`config.mk`:
```
export PLATFORM = asap7
export DESIGN_NAME = alu_seq
export DESIGN_NICKNAME = d
export VERILOG_FILES = /design/src/rtl/alu_seq_pkg.sv /design/src/rtl/alu_mul_iter.sv /design/src/rtl/alu_seq.sv
export SDC_FILE = /design/constraint.sdc
export NUM_CORES = 1
export LEC_CHECK = 0
export ABC_AREA = 1
export BUFFER_PORTS_ARGS = -buffer_cell BUFx2_ASAP7_75t_R
export CAP_MARGIN = 15
export CORE_AREA = 1 1 24.8 25
export CORNER = TC
export CTS_CLUSTER_DIAMETER = 15
export CTS_CLUSTER_SIZE = 16
export DETAILED_ROUTE_END_ITERATION = 12
export DIE_AREA = 0 0 25.8 26
export HOLD_SLACK_MARGIN = 6.0
export MAX_ROUTING_LAYER = M5
export PLACE_DENSITY = 0.87
export SYNTH_ARGS = -nofsm -noshare
export SYNTH_HDL_FRONTEND = slang
export SYNTH_SLANG_ARGS = --single-unit
```
`constraint.sdc`:
```
# times in ps, capacitances in fF
create_clock -name CLK -period 600 [get_ports CLK]
set_input_delay 120 -clock CLK [delete_from_list [all_inputs] [get_ports CLK]]
set_output_delay 120 -clock CLK [all_outputs]
set_load 5 [all_outputs]
```
`src/rtl/alu_seq_pkg.sv`:
```
// Shared widths, opcodes and FSM encodings for the sequential ALU.
// Imported by alu_seq and alu_mul_iter.
package alu_seq_pkg;

   localparam int DATA_WIDTH       = 32;
   localparam int DATA_INDEX_LIMIT = DATA_WIDTH - 1;
   localparam int OPRN_WIDTH       = 6;
   localparam int OPRN_INDEX_LIMIT = OPRN_WIDTH - 1;
   localparam int MUL_CYCLES       = 32;
   localparam int CNT_WIDTH        = $clog2(MUL_CYCLES);
   localparam int SHAMT_WIDTH      = $clog2(DATA_WIDTH);

   localparam logic [OPRN_INDEX_LIMIT:0] OPRN_ADD = 6'h20;
   localparam logic [OPRN_INDEX_LIMIT:0] OPRN_SUB = 6'h22;
   localparam logic [OPRN_INDEX_LIMIT:0] OPRN_MUL = 6'h2c;
   localparam logic [OPRN_INDEX_LIMIT:0] OPRN_SHR = 6'h02;
   localparam logic [OPRN_INDEX_LIMIT:0] OPRN_SHL = 6'h01;
   localparam logic [OPRN_INDEX_LIMIT:0] OPRN_AND = 6'h24;
   localparam logic [OPRN_INDEX_LIMIT:0] OPRN_OR  = 6'h25;
   localparam logic [OPRN_INDEX_LIMIT:0] OPRN_NOR = 6'h27;
   localparam logic [OPRN_INDEX_LIMIT:0] OPRN_SLT = 6'h2a;

   typedef enum logic {
      ST_IDLE = 1'b0,
      ST_MUL  = 1'b1
   } state_t;

endpackage

```
`src/rtl/alu_mul_iter.sv`:
```
// Shift-add multiplier: one partial product per clock, fixed latency.
// LOAD restarts it; LAST marks the edge that produces the final sum.
module alu_mul_iter
   import alu_seq_pkg::*;
(
   input  logic                      CLK,
   input  logic                      RST,
   input  logic                      LOAD,
   input  logic [DATA_INDEX_LIMIT:0] A,
   input  logic [DATA_INDEX_LIMIT:0] B,
   output logic [DATA_INDEX_LIMIT:0] RESULT,
   output logic                      LAST
);

   logic [DATA_INDEX_LIMIT:0] acc;
   logic [DATA_INDEX_LIMIT:0] mcand;
   logic [DATA_INDEX_LIMIT:0] mplier;
   logic [CNT_WIDTH-1:0]      count;
   logic                      active;
   logic [DATA_INDEX_LIMIT:0] addend;

   // RESULT is the accumulator after the current iteration's add
   always_comb begin
      addend = mplier[0] ? mcand : '0;
      RESULT = acc + addend;
      LAST   = active && (count == CNT_WIDTH'(MUL_CYCLES - 1));
   end

   // Iteration registers: load operands, then add-and-shift each cycle
   always_ff @(posedge CLK or posedge RST) begin
      if (RST) begin
         acc    <= '0;
         mcand  <= '0;
         mplier <= '0;
         count  <= '0;
         active <= 1'b0;
      end else if (LOAD) begin
         acc    <= '0;
         mcand  <= A;
         mplier <= B;
         count  <= '0;
         active <= 1'b1;
      end else if (active) begin
         acc    <= RESULT;
         mcand  <= mcand << 1;
         mplier <= mplier >> 1;
         count  <= count + 1'b1;
         if (LAST)
            active <= 1'b0;
      end
   end

endmodule

```
`src/rtl/alu_seq.sv`:
```
// Handshake ALU: single-cycle ops finish on the accept edge, MUL iterates.
// Results are held in output registers until the next completion.
module alu_seq
   import alu_seq_pkg::*;
(
   input  logic                      CLK,
   input  logic                      RST,
   input  logic                      START,
   input  logic [DATA_INDEX_LIMIT:0] OP1,
   input  logic [DATA_INDEX_LIMIT:0] OP2,
   input  logic [OPRN_INDEX_LIMIT:0] OPRN,
   output logic                      BUSY,
   output logic                      DONE,
   output logic [DATA_INDEX_LIMIT:0] OUT,
   output logic                      ZERO,
   output logic                      ERR
);

   state_t                    state;
   state_t                    next_state;
   logic                      accept;
   logic                      is_mul;
   logic                      mul_load;
   logic                      mul_last;
   logic [DATA_INDEX_LIMIT:0] mul_result;
   logic [DATA_INDEX_LIMIT:0] sc_out;
   logic                      sc_err;
   logic                      sh_big;
   logic [SHAMT_WIDTH-1:0]    shamt;

   alu_mul_iter u_mul (
      .CLK    (CLK),
      .RST    (RST),
      .LOAD   (mul_load),
      .A      (OP1),
      .B      (OP2),
      .RESULT (mul_result),
      .LAST   (mul_last)
   );

   // State register
   always_ff @(posedge CLK or posedge RST) begin
      if (RST)
         state <= ST_IDLE;
      else
         state <= next_state;
   end

   // Next state: MUL entered on accept, left on the last iteration
   always_comb begin
      next_state = state;
      case (state)
         ST_IDLE: if (START && is_mul) next_state = ST_MUL;
         ST_MUL:  if (mul_last)        next_state = ST_IDLE;
         default:                      next_state = ST_IDLE;
      endcase
   end

   // FSM outputs: handshake decode and multiplier load
   always_comb begin
      is_mul   = (OPRN == OPRN_MUL);
      accept   = (state == ST_IDLE) && START;
      mul_load = accept && is_mul;
      BUSY     = (state == ST_MUL);
   end

   // Single-cycle datapath; shift amounts of 32 or more flush to zero
   always_comb begin
      shamt  = OP2[SHAMT_WIDTH-1:0];
      sh_big = |OP2[DATA_INDEX_LIMIT:SHAMT_WIDTH];
      sc_out = '0;
      sc_err = 1'b0;
      case (OPRN)
         OPRN_ADD: sc_out = OP1 + OP2;
         OPRN_SUB: sc_out = OP1 - OP2;
         OPRN_SHR: sc_out = sh_big ? '0 : (OP1 >> shamt);
         OPRN_SHL: sc_out = sh_big ? '0 : (OP1 << shamt);
         OPRN_AND: sc_out = OP1 & OP2;
         OPRN_OR:  sc_out = OP1 | OP2;
         OPRN_NOR: sc_out = ~(OP1 | OP2);
         OPRN_SLT: sc_out = {{DATA_INDEX_LIMIT{1'b0}}, (OP1 < OP2)};
         default:  sc_err = 1'b1;
      endcase
   end

   // Output registers: only completion edges update them
   always_ff @(posedge CLK or posedge RST) begin
      if (RST) begin
         OUT  <= '0;
         ZERO <= 1'b1;
         ERR  <= 1'b0;
         DONE <= 1'b0;
      end else begin
         DONE <= 1'b0;
         if (accept && !is_mul) begin
            OUT  <= sc_out;
            ZERO <= (sc_out == '0);
            ERR  <= sc_err;
            DONE <= 1'b1;
         end else if (mul_last) begin
            OUT  <= mul_result;
            ZERO <= (mul_result == '0);
            ERR  <= 1'b0;
            DONE <= 1'b1;
         end
      end
   end

endmodule

```
==> results of run 1 <==
placed cells by master (no fill, tap or decap), types with 4 or more instances in the layout:
cell type / synthesis / final
OA21x2: 64 / 64
INVx2: 29 / 29
OR3x1: 29 / 29
AO21x1: 187 / 187
INVx4: 3 / 8
INVx3: 4 / 6
AND2x2: 186 / 186
AO22x1: 37 / 37
DFFASRHQNx1: 138 / 138
NOR2x2: 30 / 30
BUFx6f: 12 / 7
AND3x1: 44 / 44
NAND2x1: 358 / 358
AOI211x1: 5 / 5
NAND3x1: 29 / 29
INVx1: 378 / 376
AO32x1: 42 / 42
OR2x2: 21 / 21
AOI22x1: 5 / 5
XOR2x2: 62 / 62
NOR3x1: 23 / 23
XNOR2x2: 10 / 10
BUFx2: 81 / 110
AOI21x1: 262 / 262
AO221x1: 64 / 64
OAI21x1: 238 / 238
OR4x1: 6 / 6
OAI22x1: 5 / 5
BUFx16f: 0 / 16
BUFx10: 0 / 5
NAND2x2: 40 / 40
NOR2x1: 355 / 355
MAJx2: 11 / 11
TIEHIx1: 1 / 138
BUFx3: 34 / 29
OA211x2: 4 / 4
synthesized netlist by cell type (all sizes together):
library cell | count | share of area (%)
AND2 | 187 | 5.3
AND3 | 45 | 1.3
AND4 | 2 | 0.066
AO21 | 187 | 5.3
AO22 | 37 | 1.6
AO221 | 64 | 3.0
AO32 | 42 | 1.6
AOI21 | 262 | 9.9
AOI211 | 5 | 0.28
AOI22 | 5 | 0.24
AOI221 | 2 | 0.13
BUF | 139 | 4.1
DFFASRHQN | 138 | 17
FA | 3 | 0.20
INV | 414 | 6.1
MAJ | 11 | 0.47
NAND2 | 398 | 12
NAND3 | 29 | 1.5
NOR2 | 385 | 12
NOR3 | 23 | 1.2
OA21 | 64 | 2.1
OA211 | 4 | 0.15
OA22 | 1 | 0.047
OAI21 | 238 | 9.0
OAI22 | 5 | 0.24
OR2 | 21 | 0.60
OR3 | 29 | 0.82
OR4 | 6 | 0.20
OR5 | 1 | 0.038
TIEHI | 1 | 0.014
XNOR2 | 10 | 0.52
XOR2 | 63 | 3.3
worst min-delay path by stage:
stage | endpoint | from | depth (start not counted) | slack, ps
floorplan | ERR$_DFFE_PP0P_ | ERR$_DFFE_PP0P_ | 1 | 56
global placement | ERR$_DFFE_PP0P_ | ERR$_DFFE_PP0P_ | 1 | 63
detailed placement | ERR$_DFFE_PP0P_ | ERR$_DFFE_PP0P_ | 1 | 63
CTS | DONE$_DFF_PP0_ | RST | 2 | 57
global route | ERR$_DFFE_PP0P_ | RST | 2 | 55
finish | u_mul.acc[2]$_DFFE_PP0P_ | RST | 2 | 54
cell type report:
| class | instances | share of cell area (%) |
|---|---|---|
| clock buffers | 22 | 1.862 |
| clock inverters | 10 | 0.4252 |
| inverters | 414 | 5.787 |
| multi-input cells | 2129 | 68.80 |
| flip-flops and latches | 138 | 16.06 |
| well taps | 176 | 1.576 |
| tie cells | 138 | 1.853 |
| repair buffers | 146 | 3.634 |
stage by stage:
stage	instances	hold slack (ps)	utilization, %	total power (W)
2_1_floorplan	2958	55.98	-	0.0008947
3_3_place_gp	3141	62.65	56.38	0.0009666
3_5_place_dp	3141	63.08	56.38	0.0009752
4_1_cts	3173	57.10	57.70	0.001330
5_1_grt	3173	55.02	57.70	0.001376
6_report	3173	54.33	57.70	0.001337
layer usage:
layer	track usage [%]	up-vias
M7	-	-
M6	-	0
M5	4.752	0
M4	5.129	232
M3	30.04	2266
M2	33.63	13743
M1	-	9447
power by group:
group,switching (W),internal (W),total [W]
logic,0.000431,0.000239,0.000670
registers,0.0000342,0.000278,0.000312
clock network,0.000133,0.000222,0.000355
total,0.000599,0.000739,0.00134
worst register-to-register path, delay by kind of cell, from the launching register on:
family | cells | stage delay [ps]
buf+inv | 3 | 86
compound gates | 7 | 140
flops | 1 | 58
simple gates | 5 | 174
fa+ha+maj | 1 | 31
flip-flops by register name, indices dropped and copies added (netlist names):
register / flops
BUSY: 1
DONE: 1
ERR: 1
OUT: 32
ZERO: 1
u_mul.acc: 32
u_mul.active: 1
u_mul.count: 5
u_mul.mcand: 32
u_mul.mplier: 32
kinds of logic after synthesis:
family                     share of synthesized area [%]
xor gates and xnor gates                           3.809
buffers and inverters                              10.15
AOI/OAI and AO/OA                                  33.68
DFF                                                17.00
other                                            0.01421
adders and majority gates                         0.6681
and+or+nand+nor                                    34.67
==> summary.md, run 1 <==
| Metric | Value |
|---|---|
| Slowest cell on the critical path | DFFASRHQNx1 |
| First-pass GRT wire length | around 13 mm |
| Area occupied by multi-input gates | 224.1 um^2 |
| DP Wirelength | between 7 and 8 mm |
| Post-CTS Setup Bufs | 0 |
| R2R depth | 16 |
| Final wirelength | approximately 8.5 mm |
| Achievable frequency | 1936 MHz |
| CP arrival | approximately 570 ps |
| Worst reg2reg path endpoint | ZERO$_DFFE_PP1P_ |
| Starting Density | 54.51% |
| Reg2Reg Setup Slack | between 80 and 90 ps |
| Vias | between 20000 and 30000 |
| Sequential fraction of the synthesis area | 17.00% |
| Final Hold Viols | 0 |
| Min Tclk post-route | approximately 520 ps |
| Mapped cell area | 307.7 um^2 |
| Clock skew | roughly 11 ps |
| Setup tns final | 0 ps |
| Post-cts hold buffer count | 0 |
| Leakage | 256.8 nW |
| Site Rows | between 80 and 90 |
| Synth Area per Inst | roughly 0.11 um^2 |
| Highest metal used | M5 |
| Antenna Cells | 0 |
| Residual DRC | 0 |
| Worst Tran Pin Value | roughly 230 ps |
| Fin nets | between 3000 and 4000 |
| Via density | 8.096 |
| FF/Latch Area | between 50 and 60 um^2 |
| Crit path launch type | register |
| Synth Register Bits | 138 |
| H-tree Lvls | 4 |
| Grt ovf | 0 |
| Share of cells above drive strength 1 | 21.59% |
| Later-pin clock latency in the skew report | between 80 and 90 ps |
| Post-synthesis cell type count | 45 |
| CP Data Required Time | 658 ps |
| Syn. warnings | 1 |
| Most frequent CP cell | OAI21x1 |
| Area after DPL | 318.3 um^2 |
| Clock-pin slew on the worst setup and hold paths | around 14 ps |
| RSZ-0062 raised after global routing | no |
| Core area | 564.5 um^2 |
| Number of global-route vias before repair | 22372 |
| Largest net degree at the start of global routing | 80 |
| Port-buffer cells | ~110 |
| DR iter-0 viols | about 730 |
| Crit share post-route | approximately 86% |
| Gate Count Post-Synth | 2821 |
| Final worst slack | between 80 and 90 ps |
| Syn-to-layout area delta | 5.856% |
| CP bufs+invs | 3 |
| Clk buf depth | 2 |
| Worst Setup SP | u_mul.mplier[0]$_DFFE_PP0P_ |
| Die ar. | ~670 um^2 |
| Tightest Hold Check Type | in2async |
| M3 wire len | around 4.0 mm |
| Die extent in y | about 26 um |
| Worst Path Max Fanout | 33 |
| CP top delay family | simple AND/OR/NAND/NOR gates |
| Worst slew margin | 28.95% |
| Origin of the critical flop-to-flop path | u_mul.mplier[0]$_DFFE_PP0P_ |
| Fillcell total | 2900 |
| Peak VDD IR | about 2.3 mV |
| Chip width | approximately 26 um |
| Final setup violation count | 0 |
| WL M2 | about 2.5 mm |
| Slowest cell delay on critical path | roughly 58 ps |
| Root buf cell | BUFx8 |
| Avg WL per Cell | 2.670 um |
| Crit end category | register |
| Post-DRT Antenna Nets | 0 |
| P per Cell Area | 4106 nW/um^2 |
| Dpl ws | between 30 and 40 ps |
| Outcome | finished, final reports clean |
| Critical Path Stages | 16 |
| CP endpoint | ZERO$_DFFE_PP1P_ |
| Pre-antenna DRT Iters | 4 |
| Final instance area | about 330 um^2 |
| Global Route Usage Sum | 19.60% |
| Crit Path Class | reg2reg |
| M4 wire length | about 1.5 mm |
| Clock Sinks | 138 |
| Final Max Slew Viols | 0 |
| Post-CTS resize count | 0 |
| Crit-path cells | BUFx6f -> NOR3x1 -> INVx1 -> FAx1 -> INVx1 -> NOR2x1 -> OAI21x1 -> AOI21x1 -> OAI21x1 -> OAI21x1 -> NAND2x1 -> AND3x1 -> OAI21x1 -> NOR2x1 -> AOI21x1 -> AOI21x1 |
| GPL Wtd Cong | 0.8008 |
| CTS tree | built |
| I/O pins | 109 |
| TritonCTS Buffers | 17 |
| Maximum capacitance violations | 0 |
No activity file was read; power rests on OpenSTA's default activity.
==> run 2: changes to the inputs <==
RECOVER_POWER = 25   (was not set)
==> run 2 against run 1 <==
  * The run now ends with max-slew violations unresolved
  * Critical path depth is the same
  * Clock-buffer cell count did not move
  * Combinational power barely moved
  * Largest cell class unchanged
  * Wire length is essentially flat
  * Setup slack lost 2.6 ps
  * Core utilization about the same
==> summary.md, run 2 (synthesis gave the netlist of run 1 again) <==
| Metric | Value |
|---|---|
| Outcome | finished with violations |
| Failing checks | max-slew violations |
| Leakage | 256.5 nW (about the same) |
| Sequential share of power | 23.4% (about the same) |
| Post-DRT Antenna Nets | 0 (unchanged) |
| WL M2 | 2.528 mm (+0.12%) |
| Later-pin clock latency in the skew report | 86 ps (about the same) |
| Avg WL per Cell | 2.670 um (about the same) |
| Post-CTS resize count | 0 (unchanged) |
| Crit-path cells | BUFx6f -> NOR3x1 -> INVx1 -> FAx1 -> INVx1 -> NOR2x1 -> OAI21x1 -> AOI21x1 -> OAI21x1 -> OAI21x1 -> NAND2x1 -> AND3x1 -> OAI21x1 -> NOR2x1 -> AOI21x1 -> AOI21x1 |
| Die ar. | 670.8 um^2 (unchanged) |
| Clock Sinks | 138 (unchanged) |
| Reg2Reg Setup Slack | 81 ps (-3 ps) |
| Crit Path Class | reg2reg |
| Worst Path Max Fanout | 33 (unchanged) |
| Peak VDD IR | 2.271 mV (about the same) |
| Clk pwr share | 26.5% (about the same) |
| Tightest Hold Check Type | reg2reg |
| Syn-to-layout area delta | 5.814% (about the same) |
| Setup tns final | 0 ps (unchanged) |
| Sw frac | 44.76% (about the same) |
| Worst reg2reg path endpoint | ZERO$_DFFE_PP1P_ |
| Most frequent CP cell | OAI21x1 |
| DP Wirelength | 7.221 mm (unchanged) |
| FF/Latch Area | 52.31 um^2 (unchanged) |
| Clk buf depth | 2 (unchanged) |
| CTS tree | built |
| Residual DRC | 0 (unchanged) |
| Combinational share of power | 50.1% (about the same) |
| Post-CTS Setup Bufs | 0 (unchanged) |
| M3 wire len | 4.037 mm (unchanged) |
| Largest net degree at the start of global routing | 80 (unchanged) |
| Internal power | 0.0007385 W (about the same) |
| Grt ovf | 0 (unchanged) |
| Hold path endpoint | ERR$_DFFE_PP0P_ |
| Area occupied by multi-input gates | 224.1 um^2 (unchanged) |
| Starting Density | 54.51% (unchanged) |
| Site Rows | 88 (unchanged) |
| Slowest cell delay on critical path | 58 ps (about the same) |
| Clock skew | 10.76 ps (+0.02670 ps) |
| Final worst slack | 80.82 ps (-2.575 ps) |
| Crit end category | register |
| Fillcell total | 2900 (unchanged) |
| Most frequent cells in the layout | INVx1 (377), NAND2x1 (358), NOR2x1 (355) |
| Root buf cell | BUFx8 |
| Number of global-route vias before repair | 22372 (unchanged) |
| Worst Tran Pin Value | 376.1 ps (+148.8 ps) |
| P per Cell Area | 4107 nW/um^2 (about the same) |
| Chip width | 25.80 um (unchanged) |
| Share of cells above drive strength 1 | 21.55% (-0.033 points) |
| Fin nets | 3060 (unchanged) |
| Final setup violation count | 0 (unchanged) |
| Crit share post-route | 86.53% (+0.43 points) |
| Fin util | 57.68% (about the same) |
| First-pass GRT wire length | 12.52 mm (unchanged) |
| CP arrival | 577 ps (+3 ps) |
| Via density | 8.095 (about the same) |
| Crit path launch type | register |
| R2R depth | 16 (unchanged) |
| Pre-antenna DRT Iters | 4 (unchanged) |
| H-tree Lvls | 4 (unchanged) |
| Final Max Slew Viols | 43 (+43) |
| Final Hold Viols | 0 (unchanged) |
| Switching power | 0.0005986 W (about the same) |
| Origin of the critical flop-to-flop path | u_mul.mplier[0]$_DFFE_PP0P_ |
| Clock-pin slew on the worst setup and hold paths | 14 ps (about the same) |
| Min Tclk post-route | 519.2 ps (+2.575 ps) |
| Final wirelength | 8.472 mm (about the same) |
| Global Route Usage Sum | 19.60% (unchanged) |
| Antenna Cells | 0 (unchanged) |
| DR iter-0 viols | 725 (-0.41%) |
| Design Power | 0.001337 W (about the same) |
| Slowest cell on the critical path | DFFASRHQNx1 |
| M4 wire length | 1.497 mm (-0.20%) |
| Maximum capacitance violations | 0 (unchanged) |
| TritonCTS Buffers | 17 (unchanged) |
| Achievable frequency | 1926 MHz (-0.50%) |
| I/O pins | 109 (unchanged) |
| Port-buffer cells | 108 (unchanged) |
| Dpl ws | 32.95 ps (unchanged) |
| Min-Delay Path Depth | 1 |
| CP Data Required Time | 658 ps (about the same) |
| Die extent in y | 26 um (unchanged) |
| Worst slew margin | -17.53% (-46 points) |
| Worst Min Path Start | ERR$_DFFE_PP0P_ |
| Post-cts hold buffer count | 0 (unchanged) |
| Vias | 25687 (-0.0039%) |
| Commonest non-fill, non-tap cell in the layout | INVx1 |
| GPL Wtd Cong | 0.8008 (unchanged) |
| Core area | 564.5 um^2 (unchanged) |
| RSZ-0062 raised after global routing | no |
## run 2: changes by cell type in the layout (fill, tap and decap cells not counted)
cell	delta
INVx1	+1
BUFx3	-1
BUFx6f	-1
INVx4	-1
BUFx2	+2
## run 2: layer usage
metal | GRT usage (%) | part of all wire (%) | up-vias
M1 | - | - | 9447
M2 | 33.63 | 30 | 13756
M3 | 30.04 | 48 | 2253
M4 | 5.129 | 18 | 231
M5 | 4.752 | 4.8 | 0
M6 | - | 0 | 0
M7 | - | 0 | -
## run 2: worst max path at each step
stage,from,end,slack (ps)
floorplan,OP2[0],ZERO$_DFFE_PP1P_,100
global placement,OPRN[1],ZERO$_DFFE_PP1P_,45
detailed placement,OPRN[1],ZERO$_DFFE_PP1P_,33
CTS,u_mul.mplier[0]$_DFFE_PP0P_,ZERO$_DFFE_PP1P_,102
global route,u_mul.mplier[0]$_DFFE_PP0P_,ZERO$_DFFE_PP1P_,78
finish,u_mul.mplier[0]$_DFFE_PP0P_,ZERO$_DFFE_PP1P_,81
## run 2: power by group through the flow
stage / combinational, W / sequential [W] / clock [W]
after detailed placement: 0.000659 / 0.000316 / 0
after floorplan: 0.000583 / 0.000312 / 0
final: 0.000670 / 0.000312 / 0.000355
after global placement: 0.000652 / 0.000314 / 0
after CTS: 0.000661 / 0.000312 / 0.000357
after global routing: 0.000694 / 0.000315 / 0.000367
## run 2: metrics by stage
stage	area, um^2	instances	hold WS (ps)
6_report	325.6	3173	60.88
5_1_grt	325.6	3173	63.92
4_1_cts	325.7	3173	57.10
3_5_place_dp	318.3	3141	63.08
3_3_place_gp	318.3	3141	62.65
2_1_floorplan	313.7	2958	55.98
## run 2: area by class of cell
class / instances / area share [%]
timing repair buffer: 146 / 3.609
sequential: 138 / 16.07
tie: 138 / 1.854
clock buffer: 22 / 1.863
multi-input combinational: 2129 / 68.83
tap: 176 / 1.576
clock inverter: 10 / 0.4254
inverter: 414 / 5.776
## run 2: critical path: cells and delay by family (launching register included)
family	cells	cell delay (ps)
fa+ha+maj	1	31
compound gates	7	138
simple gates	5	145
flops	1	58
buf+inv	3	85
==> run 3: changes to the inputs <==
ABC_AREA = not set   (was 1)
CAP_MARGIN = not set   (was 15)
CORE_AREA = 1 1 25.1 25.3   (was 1 1 24.8 25)
DIE_AREA = 0 0 26.1 26.3   (was 0 0 25.8 26)
GPL_TIMING_DRIVEN = 0   (was not set)
==> run 3 against run 2 <==
  * The flow finishes with violations (max-capacitance violations, max-slew violations, negative setup slack)
  * Register-to-register slack got worse by 110 ps
  * Combinational power grew to 3.6 times the previous value
  * Cell area is 4.9% higher
  * Setup slack got worse by 120 ps
  * Fmax down 19%
  * Area after synthesis grew 2.6%
  * First-iteration DRC count up 60%
  * Clock-buffer cell count is the same
  * Sequential share of layout area is 0.75 points lower
  * Highest routed layer unchanged
==> summary.md, run 3 <==
| Metric | Value |
|---|---|
| Root buf cell | BUFx8 |
| RSZ-0062 raised after global routing | yes |
| Port-buffer cells | 84 (-22%) |
| Crit end category | register |
| Grt ovf | 0 (unchanged) |
| Synth area leader | DFFASRHQNx1 |
| Largest family of logic cells by synthesized area | compound AO/OA/AOI/OAI gates |
| Setup tns final | -42.07 ps (-42.07 ps) |
| Mapped cell area | 315.7 um^2 (+2.6%) |
| Vias | 30998 (+21%) |
| FFs w/ async S/R, synth | 100.0% (unchanged) |
| Later-pin clock latency in the skew report | 86 ps (about the same) |
| GPL Wtd Cong | 0.9133 (+14%) |
| CP Data Required Time | 654 ps (-4 ps) |
| Yosys top cell area share | 16.57% (-0.43 points) |
| Clock Sinks | 138 (unchanged) |
| Adder and majority gate portion of the synthesized area | 2.646% (+2.0 points) |
| TritonCTS Buffers | 17 (unchanged) |
| Clk buf depth | 2 (unchanged) |
| Avg WL per Cell | 3.594 um (+35%) |
| Sequential share of power | 16.4% (-7.0 points) |
| Achievable frequency | 1557 MHz (-19%) |
| Hold path endpoint | ERR$_DFFE_PP0P_ |
| Crit path launch type | input pin |
| Site Rows | 89 (+1.1%) |
| Final wirelength | 11.36 mm (+34%) |
| Hold_ws | 58.78 ps (-2.100 ps) |
| Post-synthesis cell type count | 50 (+11%) |
| Commonest non-fill, non-tap cell in the layout | BUFx2 |
| Outcome | finished with violations |
| Reg2Reg Setup Slack | -26 ps (-107 ps) |
| Leakage | 267.1 nW (+4.1%) |
| Largest net degree at the start of global routing | 54 (-33%) |
| Number of global-route vias before repair | 25966 (+16%) |
| Peak VDD IR | 6.155 mV (+170%) |
| Clock-pin slew on the worst setup and hold paths | 12 ps (about the same) |
| Global Route Usage Sum | 24.96% (+5.4 points) |
| Sequential fraction of the synthesis area | 16.57% (-0.43 points) |
| Min-Delay Path Depth | 1 (unchanged) |
| DP Wirelength | 9.266 mm (+28%) |
| CP arrival | 696 ps (+119 ps) |
| Share of cells above drive strength 1 | 41.60% (+20 points) |
| Min Tclk post-route | 642.1 ps (+122.9 ps) |
| Tightest Hold Check Type | reg2reg |
| Chip width | 26.10 um (+1.2%) |
| Maximum capacitance violations | 1 (+1) |
| Residual DRC | 0 (unchanged) |
| Internal power | 0.001784 W (+140%) |
| Post-DRT Antenna Nets | 0 (unchanged) |
| Fin nets | 3048 (-0.39%) |
| First-pass GRT wire length | 16.10 mm (+29%) |
| Origin of the critical flop-to-flop path | u_mul.mplier[0]$_DFFE_PP0P_ |
| Clk pwr share | 10.6% (-16 points) |
| H-tree Lvls | 4 (unchanged) |
| Fin util | 59.13% (+1.5 points) |
| Worst slew margin | -37.80% (-20 points) |
| Syn. warnings | 1 (unchanged) |
| Starting Density | 54.68% (+0.17 points) |
| Final setup violation count | 1 (+1) |
| Crit Path Class | in2reg |
| Post-synthesis compound-gate area fraction | 37.61% (+3.9 points) |
| Gate Count Post-Synth | 2722 (-3.5%) |
| Worst Tran Pin Value | 440.9 ps (+64.85 ps) |
| Final worst slack | -42.07 ps (-122.9 ps) |
| Count leader, synth | AO21x1 |
| Synth Register Bits | 138 (unchanged) |
| Die extent in y | 26.30 um (+1.2%) |
| P per Cell Area | 9577 nW/um^2 (+130%) |
| Crit share post-route | 107.0% (+20 points) |
| Die ar. | 686.4 um^2 (+2.3%) |
| Worst Path Max Fanout | 10 (-70%) |
| Combinational share of power | 73.0% (+23 points) |
| Switching power | 0.001486 W (+150%) |
| Area after DPL | 334.6 um^2 (+5.1%) |
| Antenna Cells | 0 (unchanged) |
| Fillcell total | 2921 (+0.72%) |
| Worst reg2reg path endpoint | ZERO$_DFFE_PP1P_ |
| Top cells by count, synth | AO21x1 (285), BUFx2 (225), NAND2x1 (223) |
| Ys flop type | DFFASRHQNx1 |
| Final instance area | 341.4 um^2 (+4.9%) |
| Final Hold Viols | 0 (unchanged) |
| DR iter-0 viols | 1161 (+60%) |
| I/O pins | 109 (unchanged) |
| Sw frac | 45.43% (+0.67 points) |
| Final Max Slew Viols | 53 (+23%) |
| R2R depth | 17 (+1) |
| Synth Area per Inst | 0.1160 um^2 (+6.3%) |
| Core area | 577.4 um^2 (+2.3%) |
| Pre-antenna DRT Iters | 6 (+2) |
| Syn-to-layout area delta | 8.146% |
| Ranking of synthesized cells by area | DFFASRHQNx1 (17%), AO21x1 (7.9%), OA211x2 (7.1%) |
| Worst Min Path Start | ERR$_DFFE_PP0P_ |
| Failing checks | max-capacitance violations, max-slew violations, negative setup slack |
| CTS tree | built |
| Simple-Gate Fraction of Synth Area | 27.35% (-7.3 points) |
| Post-synthesis xor/xnor area fraction | 7.019% (+3.2 points) |
| Most frequent cells in the layout | BUFx2 (308), AO21x1 (285), NAND2x1 (223) |
| Post-cts hold buffer count | 0 (unchanged) |
| Via density | 9.806 (+21%) |
| Clock skew | 11.50 ps (+0.7460 ps) |
run 3: changes by cell type after synthesis, moves of 73 or more:
cell	before	now
NOR2x1	355	120
AOI21x1	262	67
OA211x2	4	191
OAI21x1	238	55
INVx1	378	202
BUFx2	81	225
NAND2x1	358	223
AO21x1	187	285
XNOR2x2	10	92
OA21x2	64	137
OR3x1	29	102
run 3: cell type report:
class	count	area, um^2	share of cell area [%]
Clock buffer	22	5.934	1.738
Sequential cell	138	52.31	15.32
Buffer	242	18.78	5.500
Tap cell	178	5.190	1.520
Timing Repair Buffer	99	7.844	2.297
Tie cell	138	6.036	1.768
Multi-Input combinational cell	2132	235.6	69.00
Clock inverter	8	0.7727	0.2263
Inverter	204	8.967	2.626
run 3: layer usage:
metal	vias up	routed length (um)	track usage [%]	share of wire, %
M7	-	0	-	0
M6	0	0	-	0
M5	0	399	3.905	3.5
M4	543	2684	11.66	24
M3	4159	5080	36.33	45
M2	16072	3196	42.38	28
M1	10224	-	-	-
run 3: cells by family after synthesis:
logic type	after synthesis
adder cells (fa/ha/maj)	62
XOR/XNOR	138
other	1
AND/OR/NAND/NOR	933
AO/OA/AOI/OAI	999
buffers and inverters	451
flip-flops	138
run 3: stage by stage:
stage	power [W]	instances	setup WS [ps]
global route	0.003327	3161	-30.40
finish	0.003270	3161	-42.07
detailed placement	0.002832	3123	-135.3
floorplan	0.002484	2859	-54.65
global placement	0.002793	3121	-131.0
CTS	0.003211	3161	-14.91
run 3: how the worst max path moves through the flow:
stage | end | from
2_1_floorplan | ZERO$_DFFE_PP1P_ | u_mul.mplier[0]$_DFFE_PP0P_
3_3_place_gp | ZERO$_DFFE_PP1P_ | OP2[0]
3_5_place_dp | ZERO$_DFFE_PP1P_ | OP2[0]
4_1_cts | ZERO$_DFFE_PP1P_ | u_mul.mplier[0]$_DFFE_PP0P_
5_1_grt | ZERO$_DFFE_PP1P_ | u_mul.mplier[0]$_DFFE_PP0P_
6_report | ZERO$_DFFE_PP1P_ | OP1[0]
run 3: power groups by stage:
stage          Clock (W)  Sequential, W  Combinational, W
6_report        0.000347       0.000536           0.00239
5_1_grt         0.000357       0.000539           0.00243
4_1_cts         0.000346       0.000531           0.00233
3_5_place_dp           0       0.000535           0.00230
3_3_place_gp           0       0.000533           0.00226
2_1_floorplan          0       0.000520           0.00196
run 3: timing repair:
action / CTS / global route
resized for setup: 3 / 0
endpoints found under the setup margin: 1 / 1
cloned: 1 / 0
setup buffers: 12 / 0
pin swaps: 11 / 3
run 3: critical path, cell delays in order:
cell     delay [ps]
BUFx2            19
BUFx2            39
INVx1            24
AND2x2           28
FAx1             96
AO32x1           62
OR4x1            39
OR3x1            38
AOI22x1          19
AND5x1           43
AND5x1           47
AND5x1           45
AND5x1           43
NAND2x1          13
NAND3x1          18
